### config.mk
export PLATFORM = asap7
export DESIGN_NAME = p_addsub_seq
export DESIGN_NICKNAME = d
export VERILOG_FILES = /design/src/rtl/p_addsub_seq.sv
export SDC_FILE = /design/constraint.sdc
export NUM_CORES = 1
export LEC_CHECK = 0
export BUFFER_PORTS_ARGS = -buffer_cell BUFx3_ASAP7_75t_R
export CAP_MARGIN = 20
export CORE_UTILIZATION = 30
export CORNER = WC
export DETAILED_ROUTE_END_ITERATION = 6
export SYNTH_ARGS = -nofsm -noshare
export SYNTH_HDL_FRONTEND = slang
export SYNTH_HIERARCHICAL = 1
export SYNTH_MINIMUM_KEEP_SIZE = 0
export SYNTH_SLANG_ARGS = --single-unit
### constraint.sdc
# times in ps, capacitances in fF
create_clock -name g_clk -period 3330 [get_ports g_clk]
set_input_delay 0 -clock g_clk [delete_from_list [all_inputs] [get_ports g_clk]]
set_output_delay 0 -clock g_clk [all_outputs]
set_load 0.5 [all_outputs]
### src/rtl/p_addsub_seq.sv
// p_addsub_seq: command/operand sequencer driving one packed add/sub datapath, with multi-precision carry chaining at pw=32.
// Optional abort input is enabled by defining P_ADDSUB_SEQ_ABORT_EN.
module p_addsub (
  input  logic [31:0] lhs,
  input  logic [31:0] rhs,
  input  logic [4:0]  pw,
  input  logic        sub,
  input  logic        c_en,
  output logic [31:0] result,
  output logic [31:0] c_out
);
  always_comb begin
    logic k, ci, b;
    k = 1'b0;
    result = '0;
    c_out = '0;
    for (int i = 0; i < 32; i++) begin
      ci = ((pw[0] && i == 0) || (pw[1] && i % 16 == 0) || (pw[2] && i % 8 == 0) ||
            (pw[3] && i % 4 == 0) || (pw[4] && i % 2 == 0)) ? sub : (c_en & k);
      b = rhs[i] ^ sub;
      result[i] = lhs[i] ^ b ^ ci;
      k = (lhs[i] & b) | (ci & (lhs[i] ^ b));
      c_out[i] = k;
    end
  end
endmodule

module p_addsub_seq #(
  parameter int MAX_LEN = 16,
  parameter int LW = $clog2(MAX_LEN)
) (
  input  logic          g_clk,
  input  logic          g_resetn,
`ifdef P_ADDSUB_SEQ_ABORT_EN
  input  logic          abort,
`endif
  input  logic          cmd_valid,
  output logic          cmd_ready,
  input  logic [4:0]    cmd_pw,
  input  logic          cmd_sub,
  input  logic [LW-1:0] cmd_len,
  input  logic          op_valid,
  output logic          op_ready,
  input  logic [31:0]   op_lhs,
  input  logic [31:0]   op_rhs,
  output logic          res_valid,
  input  logic          res_ready,
  output logic [31:0]   res_data,
  output logic          res_last,
  output logic          res_carry
);
  typedef enum logic [1:0] {IDLE, WAIT_OP, PASS2, OUT} state_t;
  state_t state, state_nx;
  logic [4:0] pw;
  logic sub, c1, cf, fix, ab, dp_c31;
  logic [LW-1:0] len, cnt;
  logic [31:0] r, dp_res;
  logic [30:0] lane_c_unused;
`ifdef P_ADDSUB_SEQ_ABORT_EN
  assign ab = abort;
`else
  assign ab = 1'b0;
`endif
  assign cmd_ready = state == IDLE;
  assign op_ready = state == WAIT_OP;
  assign res_valid = state == OUT;
  assign res_data = res_valid ? r : '0;
  assign res_carry = res_valid & cf;
  assign res_last = res_valid & (cnt == len);
  // a second +1/-1 pass folds in the incoming carry/borrow for multi-precision words
  assign fix = pw[0] & (sub ? ~cf : cf);
  p_addsub u_dp (
    .lhs(state == PASS2 ? r : op_lhs),
    .rhs(state == PASS2 ? 32'd1 : op_rhs),
    .pw(state == PASS2 ? 5'b00001 : pw),
    .sub(sub),
    .c_en(1'b1),
    .result(dp_res),
    .c_out({dp_c31, lane_c_unused})
  );
  always_comb
    state_nx = ab ? IDLE :
               state == IDLE    ? (cmd_valid ? WAIT_OP : IDLE) :
               state == WAIT_OP ? (op_valid ? (fix ? PASS2 : OUT) : WAIT_OP) :
               state == PASS2   ? OUT :
               (res_ready ? (res_last ? IDLE : WAIT_OP) : OUT);
  always_ff @(posedge g_clk or negedge g_resetn)
    if (!g_resetn) state <= IDLE;
    else state <= state_nx;
  always_ff @(posedge g_clk or negedge g_resetn)
    if (!g_resetn) begin
      pw <= 5'b00001;
      sub <= 1'b0;
      len <= '0;
      cnt <= '0;
      r <= '0;
      c1 <= 1'b0;
      cf <= 1'b0;
    end else if (ab) begin
      cf <= 1'b0;
    end else begin
      if (cmd_ready && cmd_valid) begin
        pw <= $onehot(cmd_pw) ? cmd_pw : 5'b00001;
        sub <= cmd_sub;
        len <= cmd_len;
        cnt <= '0;
        cf <= cmd_sub;
      end
      if (op_ready && op_valid) begin
        r <= dp_res;
        c1 <= dp_c31;
        if (!fix) cf <= pw[0] & dp_c31;
      end
      if (state == PASS2) begin
        r <= dp_res;
        cf <= sub ? (c1 & dp_c31) : (c1 | dp_c31);
      end
      if (res_valid && res_ready && !res_last) cnt <= cnt + 1'b1;
    end
endmodule

==> results by stage, run 1 <==
Critical path:
- The largest single stage delay on the critical path is 133 ps.
- The critical path data required time is 3392 ps.
- The arrival time of the worst setup path is 3149 ps.
- The critical path is of the reg2reg type.
- The worst setup path is launched from a flop.
- Among all stages on the critical path, the largest delay is contributed by DFFASRHQNx1.
- Counting cells, the worst reg-to-reg path comes to 86.
- The kind of end point of the critical path is a flop.
- The startpoint identified for the worst register-to-register timing path is state[1].
- In this run the worst setup path terminates at r[31].
- The largest fanout on the critical path is 20.
- The endpoint of the lowest-slack register-to-register path is r[31].
- The most numerous cell type found on the critical path is FAx1.
- The most critical setup path has its startpoint at state[1].
- The reg2reg setup slack is 242 ps.

STA:
- Setup repair after global routing left no endpoint under its margin.
- Setup violations remaining at the end of the flow were counted as 0.
- The number of slew-limit violations in the final report was 0.
- The post-route minimum period is 3088 ps.
- For the pin with the worst max-slew slack, the measured transition is 219 ps.
- The count of final hold-check violations is 0.
- The post-route clock skew is 6.24 ps.
- In the finished design, the share of the clock period the worst path needs comes to 92.7%.
- Derived from the worst setup path, the maximum achievable clock frequency is 0.324 GHz.
- The tightest hold path in the finished design has a slack of 4.80 ps.
- Summed over all failing endpoints, the final setup total negative slack is 0 ps.
- Once routing completed, OpenROAD measured the worst setup slack at 242 ps.
- Headroom to the max-slew limit came out at 31.5%.

Layout:
- The layout overhead on the synthesized area is 24.2%.
- The layout net count is 866.
- The multi-input combinational cells in the finished layout cover a total of 41.5 µm².
- The layout has 1200 filler cells.
- The fraction of final layout cells sized beyond drive strength 1 is 39.6%.
- The repair_antennas step left the layout with diodes totalling 0.
- The sequential cell area is 19.0 µm².

Pwr:
- Across the VDD grid, the largest voltage drop is 390 µV.
- Summed over all cells, the static leakage comes to 888 nW.
- For this design the ratio of total power to cell area is 1350 nW/µm².
- The post-layout total power is 0.115 mW.

Floorplanning:
- The die covers 293 µm².
- The effective utilization at floorplan is 30.6%.
- The number of rows created at floorplan is 55.
- 116 I/O pins were placed.
- Measured along the x axis, the die boundary spans 17.1 µm.
- After floorplanning, the core was sized to cover 224 µm².
- The die is 17.1 µm tall.

Route:
- The pre-antenna-repair detailed-routing pass consisted of 3 iterations.
- In the routed layout, each cell is associated on average with a via count of 6.10.
- Detailed routing inserted a total of 5286 vias.
- Signal routing reaches up to M5.
- The DRC violations left is 0.
- After detailed routing, the average wire length per cell comes to 1.95 µm.
- The routed design has 1.69 mm of wire.
- The post-route antenna net violation count is 0.
- The M3 wire length is 798 µm.
- For this block, the initial DRC count from the detailed router was 120.
- Summed over all nets, wire length on M4 after detailed routing comes to 119 µm.
- The M2 wire length is 711 µm.

Logic synthesis:
- Averaged over all synthesized cells, the footprint is 0.120 µm².
- The number of warnings issued by yosys is 33.
- Sequential elements use 27.7% of the synthesized area.
- After synthesis the netlist holds a flip-flop and latch count of 50.
- The biggest area contributor in the post-synthesis netlist is DFFASRHQNx1.
- After synthesis, the largest area contributor takes up 27.7% of total cell area.
- Ranked by total cell area, the synthesized netlist is headed by DFFASRHQNx1 28%, AO21x1 11%, FAx1 9.5%.
- INVx1 is the most common cell in the netlist.
- The cell count after synthesis came out at 569.
- The prevailing post-synth register cell is DFFASRHQNx1.
- The count of distinct cell types in the synthesized netlist is 38.
- Counting flops with an async set or reset pin after synthesis yields a share of 100%.
- Sorting the synthesized cells by how often they occur yields 99 x INVx1, 89 x AO21x1, 69 x AND2x2, 69 x AND3x1, 50 x DFFASRHQNx1.
- In this run the cell area of the synthesized design comes to 68.5 µm².

CTS:
- The total CTS buffers is 5.
- The cell sitting at the root of the clock tree is a BUFx4.
- The clock tree from TritonCTS is built.
- The clock latency on the worst-skew pair is 88 ps.
- The clock-pin transition on the worst setup and hold timing paths is 47 ps.
- The number of clock sinks is 50.
- Post-CTS timing repair inserted 0 buffers for setup.
- Counting along the longest clock path gives a buffer depth of 2.
- The maximum level of the CTS H-tree is 2.

Global routing:
- The total global routing overflow is 0.
- The first global-routing pass estimated 2.68 mm of wire.
- The via count of the first global-routing pass is 5121.
- The global-route usage over all layers is 7.12%.
- The maximum number of pins on one net before global-route repair is 52.

Outcome:
- The run finished with clean final reports.

Place:
- Once detailed placement completed, the half-perimeter wirelength came to 1.17 mm.
- Input and output buffers added on the ports amount to 115.
- The worst setup slack after placement is 217 ps.
- The global placement routability congestion is 0.539.

Hold path:
- The instance count along the most critical hold path is 5.
- The min-delay analysis places its worst path in the category in2reg.

Flow run:
- The number of max-cap violations is 0.
==> kinds of logic (layout without fill, tap and decap cells) <==
group,Yosys count,after routing,synth area share [%]
xor gates and xnor gates,40,40,9.60
buffers and inverters,137,273,11.6
and+or+nand+nor,195,195,25.6
adders and majority gates,33,33,9.73
AOI/OAI and AO/OA,113,113,15.7
DFF,50,50,27.7
other,1,52,0.0639
==> worst min-delay path by stage <==
stage / slack (ps) / startpoint / endpoint
floorplan: -43 / g_resetn / pw[0]
global placement: 34 / cmd_len[3] / len[3]
detailed placement: 35 / cmd_len[0] / len[0]
CTS: 3 / op_lhs[17] / r[17]
global route: 0.5 / op_lhs[7] / r[7]
finish: 5 / op_lhs[17] / r[17]
==> what timing repair did <==
item / in CTS / in global routing
hold buffers: 41 / 0
endpoints found under the hold margin: 67 / 0
setup endpoints to repair: 0 / 0
==> cell usage in the layout, fill, tap and decap left out, types with 2 or more instances in the layout <==
master,count
OA22x2,3
BUFx5,2
OA21x2,7
INVx2,2
AO22x2,2
AO21x2,2
AND2x4,2
AND3x1,69
OR3x1,4
BUFx2,46
AO21x1,89
NAND2x1,23
NOR2x1,15
AND4x1,4
TIEHIx1,52
DFFASRHQNx1,50
INVx1,97
BUFx4,5
XNOR2x1,10
XOR2x2,19
OAI21x1,5
AND4x2,2
INVx3,3
FAx1,32
AND2x2,69
XNOR2x2,10
OR4x1,4
BUFx3,116
==> worst max-delay path: cells and delay by family, from the launching register on <==
| family | cells | cell delay (ps) |
|---|---|---|
| fa+ha+maj | 32 | 1105 |
| compound gates | 17 | 759 |
| simple gates | 21 | 637 |
| buf+inv | 16 | 419 |
| flops | 1 | 133 |
==> routing by layer <==
| metal | up-vias | GRT usage [%] |
|---|---|---|
| M1 | 2028 | - |
| M2 | 2922 | 17.4 |
| M3 | 272 | 13.6 |
| M4 | 64 | 1.87 |
| M5 | 0 | 1.96 |
| M6 | 0 | 0 |
| M7 | - | 0 |
==> area by class of cell <==
type                    count  share of cell area [%]
tie cells                  52                    2.67
clock inverters             3                   0.291
repair buffers            165                    16.4
multi-input cells         381                    48.8
flip-flops and latches     50                    22.3
well taps                 110                    3.77
inverters                 100                    5.21
clock buffers               5                   0.600
==> stage by stage <==
| step | cell area (µm²) | util, % | instances |
|---|---|---|---|
| 2_1_floorplan | 70.7 | - | 620 |
| 3_3_place_gp | 81.2 | 36.3 | 817 |
| 3_5_place_dp | 81.2 | 36.3 | 817 |
| 4_1_cts | 85.1 | 38.0 | 866 |
| 5_1_grt | 85.1 | 38.0 | 866 |
| 6_report | 85.1 | 38.0 | 866 |
==> sequential cells by signal (all words and copies together) (netlist names) <==
signal  cells
state       2
len         4
pw          5
r          32
cnt         4
cf          1
c1          1
sub         1
==> report_power, final <==
part	internal, mW	leakage, nW	total (mW)	switching, mW
Clock	0.00251	12.1	0.00752	0.00500
Combinational	0.0414	757	0.0799	0.0377
Sequential	0.0236	118	0.0274	0.00370
No activity file was read; power rests on OpenSTA's default activity.
==> inputs of run 2 (changes only) <==
--- a/config.mk
+++ b/config.mk
@@ -5,8 +5,10 @@
 export SDC_FILE = /design/constraint.sdc
 export NUM_CORES = 1
 export LEC_CHECK = 0
+export ABC_AREA = 1
 export BUFFER_PORTS_ARGS = -buffer_cell BUFx3_ASAP7_75t_R
 export CAP_MARGIN = 20
+export CORE_ASPECT_RATIO = 0.9
 export CORE_UTILIZATION = 30
 export CORNER = WC
 export DETAILED_ROUTE_END_ITERATION = 6
==> results by stage, run 2 <==
Layout:
- The final instance area is 88.6 µm² (was 85.1 µm²).
- The number of cells in the finished layout apart from fillers is 892 (was 866).
- The layout overhead on the synthesized area is 24.0% (was 24.2%).
- Largest registers: r: 32 flops, pw: 5 flops (unchanged).
- The top register by number of flip-flops is r (unchanged).
- Commonest non-fill, non-tap cells in the layout: 115 x BUFx3, 98 x INVx1, 70 x AND2x2 (was 116 x BUFx3, 97 x INVx1, 89 x AO21x1).
- The most common cell after layout, fill and taps aside is BUFx3 (unchanged).
- The utilization of the core after routing is 38.2% (was 38.0%).
- The layout net count is 896 (was 866).
- The fraction of final layout cells sized beyond drive strength 1 was 44.1% (was 39.6%).
- The antenna diode count was 0 (unchanged).
- The number of flip-flops under the largest register name is 32 (unchanged).

Floorplanning:
- The overall die height was 16.6 µm (was 17.1 µm).
- The number of top-level pins was 116 (unchanged).
- The chip width came to 18.3 µm (was 17.1 µm).
- The effective utilization at floorplan was 30.8% (was 30.6%).
- The die area is 304 µm² (was 293 µm²).
- The number of rows created at floorplan came to 53 (was 55).
- The placeable core region came to 232 µm² (was 224 µm²).

Global routing:
- The global-route usage over all layers is 6.59% (was 7.12%).
- The maximum number of pins on one net before global-route repair came to 37 (was 52).
- The total global routing overflow was 0 (unchanged).
- The via count of the first global-routing pass was 5053 (was 5121).
- The first-pass GRT wire length is 2.57 mm (was 2.68 mm).

Pwr:
- The switching power is 0.0673 mW (was 0.0465 mW).
- The worst ir drop on vdd is 537 µV (was 390 µV).
- The internal power came to 0.0912 mW (was 0.0675 mW).
- The power per cell area is 1800 nW/µm² (was 1350 nW/µm²).
- The register share of total power is 19.5% (was 23.9%).
- The share of power burned in combinational logic is 74.9% (was 69.6%).
- The part of the power in the clock network came to 5.5% (was 6.6%).
- The net switching fraction of the power is 42.2% (was 40.5%).
- The leakage power is 906 nW (was 888 nW).
- The post-layout total power is 0.159 mW (was 0.115 mW).

CTS:
- The clock tree buffer depth is 2 (unchanged).
- The clock tree from TritonCTS was built (unchanged).
- The clock latency on the worst-skew pair is 87 ps (was 88 ps).
- The maximum level of the CTS H-tree is 2 (unchanged).
- The clock-pin transition on the worst setup and hold timing paths is 44 ps (was 47 ps).
- The number of clock sinks was 50 (unchanged).
- The cell at the root of the clock tree is BUFx4 (unchanged).
- The total CTS buffers was 5 (unchanged).

Place:
- The number of buffers added on ports is 115 (unchanged).
- The global placement routability congestion is 0.544 (was 0.539).
- The number of placed instances, taps included is 837 (was 817).
- The placed instance area is 84.0 µm² (was 81.2 µm²).
- The worst setup slack after placement came to 112 ps (was 217 ps).
- The detailed placement HPWL came to 1.24 mm (was 1.17 mm).

Route:
- The via density per instance is 5.85 (was 6.10).
- The via total after detailed routing was 5217 (was 5286).
- The per-cell routed wire length was 1.83 µm (was 1.95 µm).
- The DRC violations left is 0 (unchanged).
- The aggregate routed wire length came to 1.63 mm (was 1.69 mm).
- The M2 wire length came to 695 µm (was 711 µm).
- The post-route antenna net violation count is 0 (unchanged).
- The count of TritonRoute iterations in the first routing pass came to 2 (was 3).
- The M3 wire length is 729 µm (was 798 µm).
- The number of DRC markers in iteration 0 is 104 (was 120).
- The routed length on M4 is 147 µm (was 119 µm).

Critical path:
- The delay of the slowest critical-path stage is 107 ps (was 133 ps).
- The largest fanout on the critical path is 6 (was 20).
- The arrival time of the worst setup path is 3209 ps (was 3149 ps).
- The kind of end point of the critical path is a flop (unchanged).
- The worst setup path category is reg2reg (unchanged).
- The worst-path cell with the longest stage delay is DFFASRHQNx1 (unchanged).
- The critical path data required time was 3413 ps (was 3392 ps).
- The library cell appearing most often on the critical path was FAx1 (unchanged).
- The startpoint type of the worst setup path is a flop (unchanged).
- The number of cells on the worst reg-to-reg path is 97 (was 86).

STA:
- The final worst slack is 204 ps (was 242 ps).
- The count of final hold-check violations is 0 (unchanged).
- The number of failing setup endpoints in the final timing report is 0 (unchanged).
- The final cycle utilization of the critical path was 93.9% (was 92.7%).
- The number of slew-limit violations in the final report is 0 (unchanged).
- The relative slew slack is 18.6% (was 31.5%).
- The post-route clock skew came to 5.00 ps (was 6.24 ps).
- The post-route minimum period is 3126 ps (was 3088 ps).
- The fmax is 0.320 GHz (was 0.324 GHz).
- The worst-margin pin slew came to 260 ps (was 219 ps).

Hold path:
- The class of the worst hold path is in2async (was in2reg).

Logic synthesis:
- The mean area per synthesized cell was 0.122 µm² (was 0.120 µm²).
- The count of distinct cell types in the synthesized netlist came to 30 (was 38).
- Cell types with the highest counts after synthesis: 100 x INVx1, 70 x AND2x2, 68 x NAND2x1 (was 99 x INVx1, 89 x AO21x1, 69 x AND2x2, 69 x AND3x1, 50 x DFFASRHQNx1).
- The leading area contributor after synthesis was DFFASRHQNx1 (unchanged).
- The number of register bits inferred by synthesis is 50 (unchanged).
- The cell count after synthesis was 586 (was 569).
- The most common cell in the synthesized netlist is INVx1 (unchanged).
- The synthesized area came to 71.5 µm² (was 68.5 µm²).
- The number of warnings issued by yosys is 33 (unchanged).
- The prevailing post-synth register cell is DFFASRHQNx1 (unchanged).
- The share of synthesized flip-flops with an asynchronous set or reset is 100% (unchanged).
- Top cells by area, synth: DFFASRHQNx1 27%, FAx1 9.1%, AND2x2 8.6% (was DFFASRHQNx1 28%, AO21x1 11%, FAx1 9.5%).
- The share of the yosys chip area belonging to registers is 26.5% (was 27.7%).
- The area share of the leading cell type in the synthesized netlist is 26.5% (was 27.7%).

Outcome:
- Outcome: finished, final reports clean (unchanged).

Flow run:
- The number of max-cap violations is 0 (unchanged).
==> run 2: cell types whose count changed in the layout (fill, tap and decap cells not counted), moves of 5 or more <==
cell / before / now
NAND2x1: 23 / 68
AND3x1: 69 / 34
AO21x1: 89 / 55
OA21x2: 7 / 33
XNOR2x2: 10 / 22
XNOR2x1: 10 / 0
OAI21x1: 5 / 14
BUFx2: 46 / 54
NOR2x2: 0 / 8
NAND3x1: 0 / 5
==> run 2: power by group through the flow <==
stage / sequential [mW] / combinational (mW) / clock [mW]
floorplan: 0.0302 / 0.104 / 0
global placement: 0.0317 / 0.116 / 0
detailed placement: 0.0317 / 0.117 / 0
CTS: 0.0313 / 0.119 / 0.00899
global route: 0.0316 / 0.127 / 0.00949
finish: 0.0311 / 0.119 / 0.00883
==> run 2: layout make-up <==
type,count,area (µm²)
fillers,1201,143
multi-input cells,398,44.3
flip-flops and latches,50,19.0
repair buffers,171,14.2
inverters,103,4.61
well taps,106,3.09
tie cells,56,2.45
clock buffers,7,0.889
clock inverters,1,0.0875
==> run 2: worst paths after layout <==
path	slack, ps	end	start
min	2	r[18]	g_resetn
max	204	cf	state[0]
min in group g_clk	9	pw[2]	cmd_pw[1]
min reg2reg	94	sub	sub
max in group asynchronous	3220	pw[0]	g_resetn
max reg2reg	204	cf	state[0]
==> run 2: kinds of logic after synthesis <==
group / count (synthesis) / share of synthesized area [%]
adders and majority gates: 33 / 9.32
buffers and inverters: 137 / 11.7
and+or+nand+nor: 214 / 27.9
DFF: 50 / 26.5
other: 1 / 0.0612
AOI/OAI and AO/OA: 106 / 14.4
xor gates and xnor gates: 45 / 10.1
==> run 2: timing repair <==
item,CTS,global route
resized for setup,0,5
setup endpoints to repair,0,2
hold endpoints to repair,40,1
hold buffers,38,1
setup buffers,0,8
==> run 2: critical path: cells and delay by family, from the launching register on <==
| kind | cells | cell delay, ps |
|---|---|---|
| AO/OA/AOI/OAI | 16 | 586 |
| adder cells (fa/ha/maj) | 33 | 1116 |
| buffers and inverters | 17 | 393 |
| flip-flops | 1 | 107 |
| AND/OR/NAND/NOR | 31 | 911 |
==> run 2: per-layer routing <==
metal / vias up / track usage, % / share of wire (%)
M1: 2059 / - / -
M2: 2823 / 16.4 / 43
M3: 273 / 11.9 / 45
M4: 62 / 2.09 / 9.0
M5: 0 / 1.98 / 3.7
M6: 0 / 0 / 0
M7: - / 0 / 0
==> run 2: metrics by stage <==
step	setup TNS [ps]	hold slack [ps]
floorplan	0	-42.8
global placement	0	22.8
detailed placement	0	23.1
CTS	0	1.66
global route	-1.91	3.63
finish	0	1.80
==> inputs of run 3 (changes only) <==
==> constraint.sdc (replaced) <==
# times in ps, capacitances in fF
create_clock -name g_clk -period 3060 [get_ports g_clk]
set_input_delay 0 -clock g_clk [delete_from_list [all_inputs] [get_ports g_clk]]
set_output_delay 0 -clock g_clk [all_outputs]
set_load 0.5 [all_outputs]
==> results by stage, run 3 (same netlist as run 2, synthesis figures left out) <==
Critical path:
- The worst-path cell with the longest stage delay is DFFASRHQNx1 (unchanged).
- The worst path buffer plus inverter count is 16 (was 17).
- The destination of the critical timing path is cf (unchanged).
- The reg2reg setup slack was 95 ps (was 204 ps).
- The kind of end point of the critical path is a flop (unchanged).
- The startpoint type of the worst setup path is a flop (unchanged).
- The critical path depth in cells is 96 (was 97).
- The number of cells on the worst reg-to-reg path is 96 (was 97).
- The worst setup path category is reg2reg (unchanged).
- The largest fanout on the critical path is 5 (was 6).
- The critical path data required time came to 3147 ps (was 3413 ps).
- The delay of the slowest critical-path stage is 120 ps (was 107 ps).
- The launch point of the worst reg-to-reg path is state[1] (was state[0]).
- The arrival time of the worst setup path is 3052 ps (was 3209 ps).
- The endpoint of the lowest-slack register-to-register path is cf (unchanged).
- The gate family responsible for the most delay along the worst path is adder cells (unchanged).
- The worst setup path startpoint is state[1] (was state[0]).
- The library cell appearing most often on the critical path is FAx1 (unchanged).

Global routing:
- The global-route usage over all layers is 6.65% (was 6.59%).
- The first-pass GRT wire length came to 2.58 mm (was 2.57 mm).
- The total global routing overflow came to 0 (unchanged).
- The via count of the first global-routing pass came to 5112 (was 5053).
- The maximum number of pins on one net before global-route repair was 43 (was 37).

CTS:
- The number of clock sinks is 50 (unchanged).
- The clock-pin transition on the worst setup and hold timing paths was 45 ps (was 44 ps).
- The maximum level of the CTS H-tree is 2 (unchanged).
- The total CTS buffers is 5 (unchanged).
- The cell at the root of the clock tree was BUFx4 (unchanged).
- The clock latency on the worst-skew pair was 88 ps (was 87 ps).
- The clock tree buffer depth came to 2 (unchanged).
- The clock tree from TritonCTS is built (unchanged).

Pwr:
- The worst ir drop on vdd is 585 µV (was 537 µV).
- The part of the power in the clock network is 4.6% (was 5.5%).
- The net switching fraction of the power is 42.1% (was 42.2%).
- The internal power is 0.0999 mW (was 0.0912 mW).
- The leakage power is 924 nW (was 906 nW).
- The switching power came to 0.0733 mW (was 0.0673 mW).
- The register share of total power was 19.2% (was 19.5%).
- The power per cell area was 1940 nW/µm² (was 1800 nW/µm²).
- The share of power burned in combinational logic is 76.3% (was 74.9%).

Layout:
- The layout overhead on the synthesized area is 25.4% (was 24.0%).
- The fraction of final layout cells sized beyond drive strength 1 is 44.9% (was 44.1%).
- Commonest non-fill, non-tap cells in the layout: 120 x BUFx3, 98 x INVx1, 70 x AND2x2 (was 115 x BUFx3, 98 x INVx1, 70 x AND2x2).
- The antenna diode count is 0 (unchanged).
- The number of flip-flops under the largest register name is 32 (unchanged).
- The layout net count is 914 (was 896).
- The number of cells in the finished layout apart from fillers came to 910 (was 892).
- Largest registers: r: 32 flops, pw: 5 flops (unchanged).
- The most common cell after layout, fill and taps aside is BUFx3 (unchanged).
- The top register by number of flip-flops is r (unchanged).

Route:
- The per-cell routed wire length is 1.79 µm (was 1.83 µm).
- The via density per instance is 5.85 (about the same).
- The number of DRC markers in iteration 0 came to 85 (was 104).
- The count of TritonRoute iterations in the first routing pass is 2 (unchanged).
- The post-route antenna net violation count is 0 (unchanged).
- The aggregate routed wire length is 1.63 mm (about the same).
- The DRC violations left is 0 (unchanged).
- The via total after detailed routing is 5323 (was 5217).

Floorplanning:
- The placeable core region is 232 µm² (unchanged).
- The number of rows created at floorplan is 53 (unchanged).
- The effective utilization at floorplan is 30.8% (unchanged).
- The die area is 304 µm² (unchanged).
- The chip width is 18.3 µm (unchanged).
- The number of top-level pins was 116 (unchanged).
- The overall die height is 16.6 µm (unchanged).

Place:
- The detailed placement HPWL is 1.25 mm (was 1.24 mm).
- The global placement routability congestion is 0.550 (was 0.544).
- The worst setup slack after placement is -60.3 ps (was 112 ps).
- The number of buffers added on ports is 115 (unchanged).
- The number of placed instances, taps included is 860 (was 837).

STA:
- The post-route clock skew is 8.00 ps (was 5.00 ps).
- The fmax was 0.337 GHz (was 0.320 GHz).
- The relative slew slack is 15.2% (was 18.6%).
- The worst-margin pin slew was 271 ps (was 260 ps).
- The number of failing setup endpoints in the final timing report is 0 (unchanged).
- Setup repair after global routing could not meet its margin everywhere.
- The count of final hold-check violations is 0 (unchanged).
- The post-route minimum period was 2965 ps (was 3126 ps).
- The final cycle utilization of the critical path is 96.9% (was 93.9%).
- The number of slew-limit violations in the final report was 0 (unchanged).
- The final worst slack is 95.1 ps (was 204 ps).

Flow run:
- The number of max-cap violations is 0 (unchanged).

Hold path:
- The class of the worst hold path is in2async (unchanged).

Outcome:
- Outcome: finished, final reports clean (unchanged).
run 3: cell count changes in the layout (fill, tap and decap cells not counted), sizes merged:
cell / previous run / this run
INV: 104 / 105
BUF: 178 / 195
run 3: cell type report:
cell class | instances | area [µm²]
Clock buffer | 6 | 0.583
Multi-Input combinational cell | 398 | 44.1
Inverter | 103 | 4.59
Fill cell | 1270 | 142
Sequential cell | 50 | 19.0
Timing Repair Buffer | 189 | 15.7
Clock inverter | 2 | 0.160
Tap cell | 106 | 3.09
Tie cell | 56 | 2.45
run 3: worst register-to-register path: cells and delay by family, from the launching register on:
| kind | cells | stage delay [ps] |
|---|---|---|
| AOI/OAI and AO/OA | 16 | 575 |
| adders and majority gates | 33 | 1040 |
| buffers and inverters | 16 | 369 |
| DFF | 1 | 120 |
| and+or+nand+nor | 31 | 862 |
run 3: worst min path at each step:
| stage | to | slack, ps |
|---|---|---|
| 6_report | r[17] | 3 |
| 5_1_grt | r[23] | 2 |
| 4_1_cts | pw[2] | 3 |
| 3_5_place_dp | r[17] | 24 |
| 3_3_place_gp | r[18] | 24 |
| 2_1_floorplan | pw[0] | -43 |
run 3: per-layer routing:
layer  routed length (µm)  GRT usage (%)
M4                    134           2.03
M7                      0              0
M6                      0              0
M2                    699           16.5
M5                     65           2.07
M3                    733           12.1
run 3: power by group through the flow:
stage	Sequential, mW	Clock [mW]	Combinational [mW]
after floorplan	0.0329	0	0.113
after CTS	0.0334	0.00826	0.134
after detailed placement	0.0338	0	0.131
after global routing	0.0340	0.00879	0.141
after global placement	0.0338	0	0.131
final	0.0334	0.00796	0.133
run 3: what timing repair did:
item,4_1_cts,5_1_grt
endpoints found under the setup margin,3,4
pin swaps,67,33
hold endpoints to repair,41,0
hold buffers,38,0
setup buffers,2,2
gates resized for setup,2,0
run 3: per-stage QoR:
stage	utilization, %	total power, mW	TNS [ps]	hold slack, ps	area [µm²]
4_1_cts	38.6	0.176	-6.57	2.90	89.5
2_1_floorplan	-	0.146	0	-42.8	73.9
3_5_place_dp	37.0	0.165	-102	23.9	85.8
5_1_grt	38.7	0.184	-182	1.51	89.6
6_report	38.7	0.174	0	2.63	89.6
3_3_place_gp	37.0	0.165	-80.0	24.1	85.8
